==> src/rtl/vend_controller.sv <==
// Coin-operated vending transaction controller: accumulates nickel/dime/quarter
// credit against PRICE, handshakes with the dispenser, then pays change or refunds.
module vend_controller #(
    parameter int PRICE   = 100,
    parameter int TIMEOUT = 1000
) (
    input  logic        clk,
    input  logic        reset_n,
    input  logic        nickel,
    input  logic        dime,
    input  logic        quarter,
    input  logic        cancel,
    input  logic        dispense_ack,
    output logic        dispense_req,
    output logic        change_nickel,
    output logic        change_dime,
    output logic        change_quarter,
    output logic        coin_reject,
    output logic [7:0]  credit,
    output logic [15:0] sale_count,
    output logic        busy
);

    localparam int              TW       = $clog2(TIMEOUT);
    localparam logic [TW-1:0]   TMR_MAX  = TW'(TIMEOUT - 1);
    localparam logic [TW-1:0]   TMR_ONE  = TW'(1);
    localparam logic [TW-1:0]   TMR_ZERO = TW'(0);
    localparam logic [7:0]      PRICE8   = 8'(PRICE);

    typedef enum logic [2:0] {
        ST_IDLE     = 3'd0,
        ST_COLLECT  = 3'd1,
        ST_DISPENSE = 3'd2,
        ST_CHANGE   = 3'd3,
        ST_REFUND   = 3'd4
    } state_t;

    state_t          state_r, state_next_s;
    logic [7:0]      credit_r, credit_next_s;
    logic [15:0]     sale_count_r;
    logic [TW-1:0]   tmr_r, tmr_next_s;
    logic [7:0]      coin_sum_s, credit_sum_s;
    logic            sale_inc_s, reject_s;
    logic            chg_n_s, chg_d_s, chg_q_s;

    assign coin_sum_s   = (nickel  ? 8'd5  : 8'd0)
                        + (dime    ? 8'd10 : 8'd0)
                        + (quarter ? 8'd25 : 8'd0);
    assign credit_sum_s = credit_r + coin_sum_s;
    assign credit       = credit_r;
    assign sale_count   = sale_count_r;

    // Next-state, credit, idle timer and payout coin selection
    always_comb begin
        state_next_s  = state_r;
        credit_next_s = credit_r;
        tmr_next_s    = tmr_r;
        sale_inc_s    = 1'b0;
        reject_s      = 1'b0;
        chg_n_s       = 1'b0;
        chg_d_s       = 1'b0;
        chg_q_s       = 1'b0;
        case (state_r)
            ST_IDLE: begin
                credit_next_s = 8'd0;
                tmr_next_s    = TMR_ZERO;
                if (coin_sum_s != 8'd0) begin
                    credit_next_s = coin_sum_s;
                    state_next_s  = ST_COLLECT;
                end else begin
                    state_next_s  = ST_IDLE;
                end
            end
            ST_COLLECT: begin
                credit_next_s = credit_sum_s;
                if (cancel) begin
                    state_next_s = ST_REFUND;
                end else if (credit_sum_s >= PRICE8) begin
                    state_next_s = ST_DISPENSE;
                end else if (coin_sum_s != 8'd0) begin
                    tmr_next_s   = TMR_ZERO;
                end else if (tmr_r == TMR_MAX) begin
                    state_next_s = ST_REFUND;
                end else begin
                    tmr_next_s   = tmr_r + TMR_ONE;
                end
            end
            ST_DISPENSE: begin
                reject_s = (coin_sum_s != 8'd0);
                if (dispense_ack) begin
                    credit_next_s = credit_r - PRICE8;
                    sale_inc_s    = 1'b1;
                    state_next_s  = (credit_r == PRICE8) ? ST_IDLE : ST_CHANGE;
                end else begin
                    state_next_s  = ST_DISPENSE;
                end
            end
            ST_CHANGE, ST_REFUND: begin
                // Stay until credit is exhausted so busy falls one cycle after the last pulse
                reject_s = (coin_sum_s != 8'd0);
                if (credit_r == 8'd0) begin
                    state_next_s  = ST_IDLE;
                end else if (credit_r >= 8'd25) begin
                    chg_q_s       = 1'b1;
                    credit_next_s = credit_r - 8'd25;
                end else if (credit_r >= 8'd10) begin
                    chg_d_s       = 1'b1;
                    credit_next_s = credit_r - 8'd10;
                end else begin
                    chg_n_s       = 1'b1;
                    credit_next_s = credit_r - 8'd5;
                end
            end
            default: begin
                state_next_s  = ST_IDLE;
                credit_next_s = 8'd0;
                tmr_next_s    = TMR_ZERO;
            end
        endcase
    end

    // State, credit and registered outputs
    always_ff @(posedge clk or negedge reset_n) begin
        if (!reset_n) begin
            state_r        <= ST_IDLE;
            credit_r       <= 8'd0;
            tmr_r          <= TMR_ZERO;
            sale_count_r   <= 16'd0;
            dispense_req   <= 1'b0;
            change_nickel  <= 1'b0;
            change_dime    <= 1'b0;
            change_quarter <= 1'b0;
            coin_reject    <= 1'b0;
            busy           <= 1'b0;
        end else begin
            state_r        <= state_next_s;
            credit_r       <= credit_next_s;
            tmr_r          <= tmr_next_s;
            if (sale_inc_s) begin
                sale_count_r <= sale_count_r + 16'd1;
            end
            dispense_req   <= (state_next_s == ST_DISPENSE);
            change_nickel  <= chg_n_s;
            change_dime    <= chg_d_s;
            change_quarter <= chg_q_s;
            coin_reject    <= reject_s;
            busy           <= (state_next_s != ST_IDLE);
        end
    end

endmodule

==> config.mk <==
export PLATFORM = asap7
export DESIGN_NAME = vend_controller
export DESIGN_NICKNAME = d
export VERILOG_FILES = /design/src/rtl/vend_controller.sv
export SDC_FILE = /design/constraint.sdc
export NUM_CORES = 1
export LEC_CHECK = 0
export ABC_AREA = 1
export BUFFER_PORTS_ARGS = -buffer_cell BUFx4_ASAP7_75t_R
export CORE_MARGIN = 0.5
export CORE_UTILIZATION = 60
export CORNER = WC
export CTS_CLUSTER_SIZE = 10
export DETAILED_ROUTE_END_ITERATION = 12
export PLACE_DENSITY = 0.82
export SETUP_SLACK_MARGIN = 40.0
export SLEW_MARGIN = 20
export SYNTH_ARGS = -nofsm -noshare
export SYNTH_HDL_FRONTEND = slang
export SYNTH_SLANG_ARGS = --single-unit
==> constraint.sdc <==
# times in ps, capacitances in fF
create_clock -name clk -period 773 [get_ports clk]
set_clock_uncertainty 15 [all_clocks]
set_input_delay 154.6 -clock clk [delete_from_list [all_inputs] [get_ports clk]]
set_output_delay 154.6 -clock clk [all_outputs]
set_load 2 [all_outputs]
Word-level counts from Yosys, hierarchy flattened:

Index checks and enable logic that the tools add are counted.

* flip-flop bits (word level): 43
* bits in latches: 0
* memory bits (writable): 0
* bits in read-only memories: 0
* input port bits: 7
* output and inout port bits: 30
* word-level logic and storage cells: 80
* memories kept: 0

* $add $sub $neg: 9
* $mul: 0
* div/mod/pow operators: 0
* magnitude comparators: 3
* equality and inequality tests: 12
* shift-type cells: 0
* multiplexer cells: 37
* bitwise gates (word level): 1
* reductions and logical operators: 8

Operator list (count)
* two-way mux 10 bit: 4
* two-way mux 8 bit: 4
* case mux 8 bit (4 select lines): 1
* case mux 10 bit (2 select lines): 1
* two-way mux 3 bit: 6
* adder 16 x 1 -> 16 bit, second input constant: 1
* two-way mux 1 bit: 15
* case mux 3 bit (4 select lines): 1
* adder 10 x 1 -> 10 bit, second input constant: 1
* equality test 10 bit, second input constant: 1
* equality test 3 x 2 -> 1 bit, second input constant: 3
* adder 8 x 6 -> 8 bit: 1
* equality test 8 x 7 -> 1 bit, second input constant: 1
* greater-or-equal comparator 8 x 4 -> 1 bit, second input constant: 1
* greater-or-equal comparator 8 x 5 -> 1 bit, second input constant: 1
* greater-or-equal comparator 8 x 7 -> 1 bit, second input constant: 1
* logical NOT 8 bit: 1
* != test 2 bit, second input constant: 4
* nonzero test 8 bit: 1
* subtractor 8 x 3 -> 8 bit, second input constant: 1
* subtractor 8 x 4 -> 8 bit, second input constant: 1
* subtractor 8 x 5 -> 8 bit, second input constant: 1
* subtractor 8 x 7 -> 8 bit, second input constant: 1
* adder 5 x 5 -> 6 bit: 1
* other kinds (15): 16

Logic depth before layout (Yosys ltp):

Gate-level depths: netlist of run 1.

* depth after elaboration: 9
* gate-level depth with buffers: 16
* mapped depth without buffers: 15

Worst setup path after synthesis of run 1:

Ideal clock, no wire load.

* kind: input -> register
* from: in nickel
* to: reg tmr_r[0]
* library setup time: 36.8 ps
* arrival time: 653.9 ps
* data required time: 721.2 ps
* slack: 67.3 ps
* stages on the path: 13
* path buffers: 1
* cells stage by stage: BUFx4f NAND2x1 XOR2x2 FAx1 NAND3x1 AOI21x1 AOI21x1 XOR2x2 NOR2x1 AOI21x1 AOI21x1 OAI21x1 NAND2x2

* longest elaborated chain between the ends: 8
* elaborated cells between the ends (all ways): 13
* those cells by class: 3 x add/sub; 1 x order compare; 2 x eq/ne; 5 x mux; 2 x reduce/logical

Ends and longest elaborated chain
* start, declared: line 9 `input logic nickel,`
* two-way mux 3 bit *: line 46 `assign coin_sum_s = (nickel ? 8'd5 : 8'd0)`
* adder 3 x 4 -> 5 bit *: line 47 `+ (dime ? 8'd10 : 8'd0)`
* adder 5 x 5 -> 6 bit *: line 48 `+ (quarter ? 8'd25 : 8'd0);`
* branches (longest 5 deep; another with adder 8 x 6 -> 8 bit)
* end signal, assigned: line 138 `tmr_r <= tmr_next_s;`
* end, declared: line 41 `logic [TW-1:0] tmr_r, tmr_next_s;`

Mark *: on every way between the ends. The select of a mux whose other input is x is not followed.
A chain may end at the register's enable or synchronous reset.

Final worst setup path of run 1:

* from: reg credit_r[1] (netlist: credit[1])
* to: reg tmr_r[6]

* longest elaborated chain between the ends: 4

Ends and longest elaborated chain
* start, declared: line 39 `logic [7:0] credit_r, credit_next_s;`
* start signal, assigned: line 137 `credit_r <= credit_next_s;`
* adder 8 x 6 -> 8 bit: line 49 `assign credit_sum_s = credit_r + coin_sum_s;`
* greater-or-equal comparator 8 x 7 -> 1 bit: line 78 `end else if (credit_sum_s >= PRICE8) begin`
* != test 2 bit (no line)
* AND reduction 4 bit (no line)

No other way between the ends.

==> results.cfg, run 1 <==
[logic_synthesis]
syn_avg_cell_area_sq_um = 0.126
ys_ff_latch = 43
synth_ff_type = DFFASRHQNx1
synth-async-reset-ratio_pct = 100
ys_seq_area_share_pct = 31.1
synth_warnings = 1
syn_inst = 415
syn-cell-area_sq_um = 52.5
ys_types = 40

[detailed_routing]
post_drt_wl_per_cell_um = 1.62
drc = 0
route.m3.wl_um = 488
wl_um = 909
m4_length_um = 78
drt_iter0_drc = 70
vias = 3719
antenna_left = 0
dr.pass1.iters = 4
wl_m2_um = 326
avgViaCountPerCell = 6.63

[grt]
grt_pass1_wl_um = 1540
grt_use_total_pct = 10.9
gr-total-overflow = 0
grt_pass1_vias = 3430
grt_max_degree = 44

[clock_tree]
holdBufCountCts = 0
postCtsResizedCells = 0
h-tree-depth = 2
postCtsSetupRepairBufs = 0
clk_latency_ps = 88
cts_sinks = 43
cts_buffers = 5
cts_tree = done
clk_pin_slew_ps = 74
clockBufferDepth = 2
clock-root-buffer = BUFx2

[floorplanning]
ioPinCount = 37
core-area_sq_um = 85.3
die-area_sq_um = 107
rows = 34
chipWidth_um = 10.4
start_util_pct = 61.5
die_h_um = 10.4

[setup_path]
worst_path_largest_cell_delay_ps = 163
start_kind = flip-flop
crit_family = flip-flops
cp_max_fo = 10
arrival_ps = 703
worstSetupStartpoint = credit[1]
path_buf_inv = 1
slowest_stage = DFFASRHQNx1
criticalPathCategory = reg -> reg
crit_required_ps = 820
r2r_start = credit[1]
critPathCaptureType = flip-flop
cp_cell_sequence = FAx1, NAND3x1, AOI21x1, AOI21x1, NOR2x2, XOR2x2, OAI21x1, OAI21x1, BUFx3, NAND3x1, NAND2x2

[timing]
tightest_slew_ps = 173
setup-violations-final = 0
fin_crit_sh_pct = 84.8
period_needed_ps = 656
rsz0062_at_grt = false
relSlewSlack_pct = 45.8
fmax_ghz = 1.52
hold_viol_final = 0
slew_viol_final = 0
setup_tns_ps = 0

[power]
clkPwrFrac_pct = 7.9
p_seq_share_pct = 22.9
p_leak_nw = 621
swShare_pct = 49.9
combPwrFrac_pct = 69.2
internal-power_mw = 0.170
power.switching_mw = 0.170
powerDensity_nw_per_um2 = 5760
vdd_ir_drop_max_mv = 2.28

[worst_hold_path]
worstHoldPathType = reg -> reg
hold_path.startpoint = sale_count[11]

[placement]
hpwlAfterDp_um = 722
place_area_sq_um = 58.6
routabilityCongestion = 0.557
port_buffers = 36

[layout]
fill_cells = 470
area_growth_pct = 12.9
drive_above_1_share_pct = 27.0
fin_nets = 500
fin_area_sq_um = 59.3
n_antenna_cell = 0

[outcome]
status = completed

[run]
maxCapViolations = 0
[metal layers]
metal / track usage [%] / vias to the layer above / part of all wire, %
M5: 2.44 / 0 / 1.9
M7: 0 / - / 0
M3: 23.4 / 207 / 54
M4: 2.12 / 33 / 8.6
M2: 25.2 / 2048 / 36
M1: - / 1431 / -
M6: 0 / 0 / 0
[cells in the mapped netlist, types with 4 or more instances]
master	count	area share [%]
OAI21x1	23	5.1
XOR2x2	21	6.4
NAND2x1	39	6.5
OA21x2	15	2.9
BUFx2	4	0.56
AND2x2	15	2.5
INVx1	72	6.0
INVx2	4	0.44
AO21x1	19	3.2
BUFx6f	5	1.4
DFFASRHQNx1	43	31
OR3x1	10	1.7
AND3x1	30	5.0
AOI21x1	19	4.2
AND4x1	4	0.78
NAND2x2	13	3.6
NAND3x1	13	4.0
NOR2x1	30	5.0
[layout make-up]
| cell class | count | area [sq um] | area share (%) |
|---|---|---|---|
| repair buffers | 42 | 4.14 | 6.99 |
| well taps | 68 | 1.98 | 3.35 |
| multi-input cells | 276 | 30.5 | 51.4 |
| inverters | 81 | 3.83 | 6.47 |
| clock buffers | 5 | 0.365 | 0.615 |
| clock inverters | 3 | 0.292 | 0.492 |
| tie cells | 43 | 1.88 | 3.17 |
| flip-flops and latches | 43 | 16.3 | 27.5 |
[cell families after synthesis]
family | after synthesis | share of synthesized area (%)
AO/OA/AOI/OAI | 90 | 19.2
AND/OR/NAND/NOR | 161 | 31.1
XOR/XNOR | 24 | 7.39
flip-flops | 43 | 31.1
adder cells (fa/ha/maj) | 1 | 0.389
buffers and inverters | 95 | 10.8
other | 1 | 0.0834
[layout by cell type, fill, tap and decap left out, drive strengths merged, types with 19 or more instances in the layout]
cell type  instances
BUF               47
TIEHI             43
INV               84
DFFASRHQN         43
AO21              19
NAND2             52
OAI21             23
AND3              30
NOR2              33
AOI21             19
XOR2              23
[flip-flops by register name (all words and copies together) (netlist names), 3 cells and up]
name / flops
sale_count: 16
tmr_r: 10
credit: 8
state_r: 3
[worst paths after layout]
kind,to,slack [ps],depth (start not counted)
max in group asynchronous,sale_count[0],624,1
worst max-delay path,tmr_r[6],117,11
worst max register to register,tmr_r[6],117,11
worst min-delay path,sale_count[11],69,1
min in group asynchronous,state_r[2],71,1
worst min register to register,sale_count[11],69,1
[power groups by stage]
stage          clock, mW  sequential [mW]  combinational [mW]
6_report          0.0270           0.0782               0.236
2_1_floorplan          0           0.0696               0.212
3_3_place_gp           0           0.0792               0.232
3_5_place_dp           0           0.0794               0.234
5_1_grt           0.0285           0.0795               0.246
4_1_cts           0.0270           0.0781               0.235
[worst register-to-register path, delay by kind of cell (launching register included)]
| kind | cells | stage delay, ps |
|---|---|---|
| flip-flops | 1 | 163 |
| adder cells (fa/ha/maj) | 1 | 82 |
| buffers and inverters | 1 | 59 |
| XOR/XNOR | 1 | 57 |
| AO/OA/AOI/OAI | 4 | 117 |
| AND/OR/NAND/NOR | 4 | 136 |
[through the flow]
step	power (mW)	std cells	hold slack, ps	utilization, %	worst slack [ps]
5_1_grt	0.354	561	69.7	69.5	99.3
3_5_place_dp	0.314	553	72.0	68.7	24.8
2_1_floorplan	0.282	457	66.7	-	67.3
4_1_cts	0.340	561	69.4	69.5	120
6_report	0.341	561	69.2	69.5	117
3_3_place_gp	0.311	553	70.9	68.7	37.6
Note: power is estimated with default switching activity, not from simulation.
==> run 2, diff against run 1 <==
--- a/config.mk
+++ b/config.mk
@@ -8,11 +8,11 @@
 export ABC_AREA = 1
 export BUFFER_PORTS_ARGS = -buffer_cell BUFx4_ASAP7_75t_R
 export CORE_MARGIN = 0.5
-export CORE_UTILIZATION = 60
+export CORE_UTILIZATION = 55
 export CORNER = WC
 export CTS_CLUSTER_SIZE = 10
 export DETAILED_ROUTE_END_ITERATION = 12
-export PLACE_DENSITY = 0.82
+export PLACE_DENSITY = 0.79
 export SETUP_SLACK_MARGIN = 40.0
 export SLEW_MARGIN = 20
 export SYNTH_ARGS = -nofsm -noshare
==> constraint.sdc (replaced) <==
# times in ps, capacitances in fF
create_clock -name clk -period 580 [get_ports clk]
set_clock_uncertainty 15 [all_clocks]
set_input_delay 116 -clock clk [delete_from_list [all_inputs] [get_ports clk]]
set_output_delay 116 -clock clk [all_outputs]
set_load 2 [all_outputs]
==> results.cfg, run 2 (synthesized netlist as in run 1, its figures left out) <==
[clock_tree]
clock-root-buffer = BUFx2
clk_latency_ps = 86
clockBufferDepth = 2
h-tree-depth = 2
holdBufCountCts = 0
cts_tree = done
cts_buffers = 5
clk_pin_slew_ps = 67
cts_sinks = 43

[run]
maxCapViolations = 0

[outcome]
status = completed

[detailed_routing]
wl_um = 987
route.m3.wl_um = 536
m4_length_um = 79
antenna_left = 0
drc = 0
vias = 3976
post_drt_wl_per_cell_um = 1.56
dr.pass1.iters = 3
drt_iter0_drc = 85
avgViaCountPerCell = 6.28
wl_m2_um = 352

[floorplanning]
rows = 36
chipWidth_um = 10.8
start_util_pct = 55.5
die_h_um = 10.8
core-area_sq_um = 94.5
ioPinCount = 37
die-area_sq_um = 116

[grt]
grt_pass1_vias = 3681
grt_use_total_pct = 10.9
gr-total-overflow = 0
grt_pass1_wl_um = 1590
grt_max_degree = 44

[setup_path]
cp_max_fo = 3
criticalPathCategory = reg -> reg
critPathCaptureType = flip-flop
arrival_ps = 606
crit_required_ps = 620
rrSetupSlack_ps = 14
start_kind = flip-flop

[timing]
slew_viol_final = 0
fmax_ghz = 1.77
hold_viol_final = 0
setup-violations-final = 0
period_needed_ps = 566
fin_crit_sh_pct = 97.6
tightest_slew_ps = 173
rsz0062_at_grt = true
relSlewSlack_pct = 45.8
setup_tns_ps = 0

[worst_hold_path]
worstHoldPathType = in -> async

[layout]
layout.cells.non_filler = 633
n_antenna_cell = 0
layout_commonest_cell = INVx1
area_growth_pct = 24.5
fin_area_sq_um = 65.3
final_cell_mix = INVx1 (70), BUFx2 (62), DFFASRHQNx1 (43), TIEHIx1 (43)
fin_nets = 568
largest_reg_flops = 16
drive_above_1_share_pct = 36.9

[placement]
placedCellCount = 611
routabilityCongestion = 0.556
place_area_sq_um = 63.2
port_buffers = 36
hpwlAfterDp_um = 780

[power]
powerDensity_nw_per_um2 = 7780
p_seq_share_pct = 18.5
swShare_pct = 47.1
power.switching_mw = 0.239
combPwrFrac_pct = 74.0
vdd_ir_drop_max_mv = 2.90
p_leak_nw = 726
clkPwrFrac_pct = 7.5
internal-power_mw = 0.268
==> run 2: timing repair <==
action / CTS / global route
pin swaps: 22 / 8
endpoints found under the setup margin: 21 / 23
setup buffers: 7 / 6
gates resized for setup: 4 / 5
gates cloned: 1 / 0
==> run 2: metal layers <==
metal  GRT usage, %  up-vias  part of all wire, %
M6                0        0                    0
M7                0        -                    0
M2             24.4     2167                   36
M4             2.12       29                  8.0
M3             24.1      214                   54
M5             2.01        0                  1.8
M1                -     1566                    -
==> run 2: worst max-delay path, stage by stage, from the launching register on <==
cell and delay, ps:
DFFASRHQNx1 116, INVx2 27, NAND2x2 18, FAx1 49, NAND3x1 26, AOI21x1 30, AOI21x1 40, XOR2x2 61
NAND2x1 14, OAI21x1 23, BUFx3 34, NOR2x1 16, AOI21x1 30, INVx2 19, NOR2x1 16
==> run 2: path summary, 6_finish.rpt <==
path	start	endpoint	depth (start not counted)
max in group asynchronous	reset_n	state_r[1]	1
hold / removal	reset_n	credit[4]	1
setup / recovery	credit[0]	dispense_req	14
setup reg to reg	credit[0]	dispense_req	14
hold reg to reg	sale_count[11]	sale_count[11]	1
min in group clk	sale_count[11]	sale_count[11]	1
==> run 2: power groups by stage <==
stage	Combinational, mW	Sequential (mW)	Clock (mW)
after floorplan	0.283	0.0928	0
after global placement	0.352	0.0960	0
after detailed placement	0.355	0.0965	0
after CTS	0.365	0.0942	0.0381
after global routing	0.392	0.0947	0.0407
final	0.376	0.0938	0.0381
==> run 2: layout make-up <==
class	instances	area [sq um]
tie	43	1.88
sequential	43	16.3
tap	72	2.10
multi-input combinational	276	30.8
fill	501	29.2
clock buffer	6	0.569
timing repair buffer	110	9.61
clock inverter	2	0.175
inverter	81	3.86
==> run 2: through the flow <==
stage	hold WS, ps	worst slack, ps	util, %	total power, mW
after CTS	38.5	14.0	68.3	0.498
after detailed placement	70.3	-69.4	66.9	0.452
final	29.7	14.0	69.1	0.508
after global routing	31.1	-3.03	69.1	0.527
after floorplan	66.7	-74.8	-	0.376
after global placement	69.8	-60.8	66.9	0.448
==> run 3, diff against run 2 <==
--- a/config.mk
+++ b/config.mk
@@ -12,7 +12,7 @@
 export CORNER = WC
 export CTS_CLUSTER_SIZE = 10
 export DETAILED_ROUTE_END_ITERATION = 12
-export PLACE_DENSITY = 0.79
+export PLACE_DENSITY_LB_ADDON = 0.05
 export SETUP_SLACK_MARGIN = 40.0
 export SLEW_MARGIN = 20
 export SYNTH_ARGS = -nofsm -noshare
==> results.cfg, run 3 (synthesized netlist as in run 1, its figures left out) <==
[outcome]
status = completed

[worst_hold_path]
worstHoldPathType = in -> async

[power]
vdd_ir_drop_max_mv = 2.86
total_power_mw = 0.493
p_leak_nw = 711
powerDensity_nw_per_um2 = 7660

[timing]
period_needed_ps = 556
rsz0062_at_grt = true
setup-violations-final = 0
tightest_slew_ps = 159
relSlewSlack_pct = 50.4
fin_crit_sh_pct = 95.9
hold_viol_final = 0
fmax_ghz = 1.80
slew_viol_final = 0

[layout]
drive_above_1_share_pct = 35.9
largest_reg_flops = 16
fill_cells = 564
n_antenna_cell = 0
fin_area_sq_um = 64.4
area_growth_pct = 22.7
layout_commonest_cell = INVx1
final_cell_mix = INVx1 (69), BUFx2 (55), DFFASRHQNx1 (43), TIEHIx1 (43), NAND2x1 (37)
fin_nets = 559

[setup_path]
worst_path_largest_cell_delay_ps = 114
rrSetupSlack_ps = 24
critPathCaptureType = flip-flop
worstSetupStartpoint = credit[2]
start_kind = flip-flop
reg2regPathDepth = 15
crit_top_cell = AOI21x1
cp_cell_sequence = INVx3, AOI21x1, INVx3, NAND3x1, AOI21x1, BUFx3, NAND2x1, AND2x2, NOR2x1, NOR2x1, AOI21x1, AOI21x1, BUFx6f, OAI21x1, NAND2x2
r2r_start = credit[2]
criticalPathCategory = reg -> reg
cp_max_fo = 10
slowest_stage = DFFASRHQNx1
arrival_ps = 599
endpoint = tmr_r[4]
crit_required_ps = 623
r2r_end = tmr_r[4]

[detailed_routing]
vias = 3873
post_drt_wl_per_cell_um = 1.54
m4_length_um = 77
dr.pass1.iters = 4
highest_layer = M5
drc = 0
wl_um = 958
drt_iter0_drc = 57
wl_m2_um = 344
antenna_left = 0
avgViaCountPerCell = 6.21
route.m3.wl_um = 519

[placement]
port_buffers = 36
routabilityCongestion = 0.569
hpwlAfterDp_um = 770
place_area_sq_um = 63.1

[grt]
grt_max_degree = 44
grt_pass1_wl_um = 1580
grt_pass1_vias = 3597
gr-total-overflow = 0
grt_use_total_pct = 10.7

[floorplanning]
ioPinCount = 37
rows = 36
die_h_um = 10.8
chipWidth_um = 10.8
core-area_sq_um = 94.5
die-area_sq_um = 116
start_util_pct = 55.5

[clock_tree]
cts_buffers = 5
clock-root-buffer = BUFx2
h-tree-depth = 2
clockBufferDepth = 2
holdBufCountCts = 0
clk_pin_slew_ps = 73
clk_latency_ps = 86
cts_tree = done
cts_sinks = 43

[run]
maxCapViolations = 0
-- run 3: metal layers --
layer / vias to the layer above / global-route usage [%]
M4: 27 / 1.58
M6: 0 / 0
M5: 0 / 1.86
M3: 174 / 23.9
M2: 2124 / 24.5
M7: - / 0
M1: 1548 / -
-- run 3: cell type report --
type | instances | area (sq um) | share of cell area (%)
multi-input cells | 276 | 30.6 | 47.5
flip-flops and latches | 43 | 16.3 | 25.3
repair buffers | 101 | 8.98 | 13.9
inverters | 81 | 3.88 | 6.02
well taps | 72 | 2.10 | 3.26
tie cells | 43 | 1.88 | 2.92
clock buffers | 5 | 0.365 | 0.566
clock inverters | 3 | 0.292 | 0.453
-- run 3: worst min path at each step --
| stage | startpoint | endpoint | slack, ps | depth (start not counted) |
|---|---|---|---|---|
| 2_1_floorplan | sale_count[11] | sale_count[11] | 67 | 1 |
| 3_3_place_gp | sale_count[11] | sale_count[11] | 70 | 1 |
| 3_5_place_dp | sale_count[11] | sale_count[11] | 71 | 1 |
| 4_1_cts | reset_n | sale_count[0] | 34 | 1 |
| 5_1_grt | reset_n | sale_count[6] | 31 | 1 |
| 6_report | reset_n | change_dime | 32 | 1 |
-- run 3: repair_timing --
item                                    CTS  global route
endpoints found under the setup margin   17            21
gates resized for setup                   3             4
pin swaps                                 4             3
setup buffers                             4             3
-- run 3: through the flow --
step | instances | hold WS (ps) | TNS, ps | worst slack (ps) | util [%]
2_1_floorplan | 457 | 66.7 | -844 | -74.8 | -
3_3_place_gp | 609 | 69.9 | -894 | -63.9 | 66.8
3_5_place_dp | 609 | 70.9 | -944 | -69.9 | 66.8
4_1_cts | 621 | 33.7 | 0 | 22.0 | 67.8
5_1_grt | 624 | 31.3 | 0 | 2.52 | 68.1
6_report | 624 | 31.9 | 0 | 24.0 | 68.1
-- run 3: critical path: cells and delay by family, from the launching register on --
| kind | cells | cell delay (ps) |
|---|---|---|
| AO/OA/AOI/OAI | 5 | 125 |
| AND/OR/NAND/NOR | 6 | 149 |
| buffers and inverters | 4 | 120 |
| flip-flops | 1 | 114 |
-- run 3: power breakdown --
| part | total (mW) | internal [mW] | switching (mW) |
|---|---|---|---|
| Clock | 0.0353 | 0.00968 | 0.0256 |
| Sequential | 0.0956 | 0.0799 | 0.0155 |
| Combinational | 0.362 | 0.167 | 0.194 |
| Total | 0.493 | 0.257 | 0.235 |
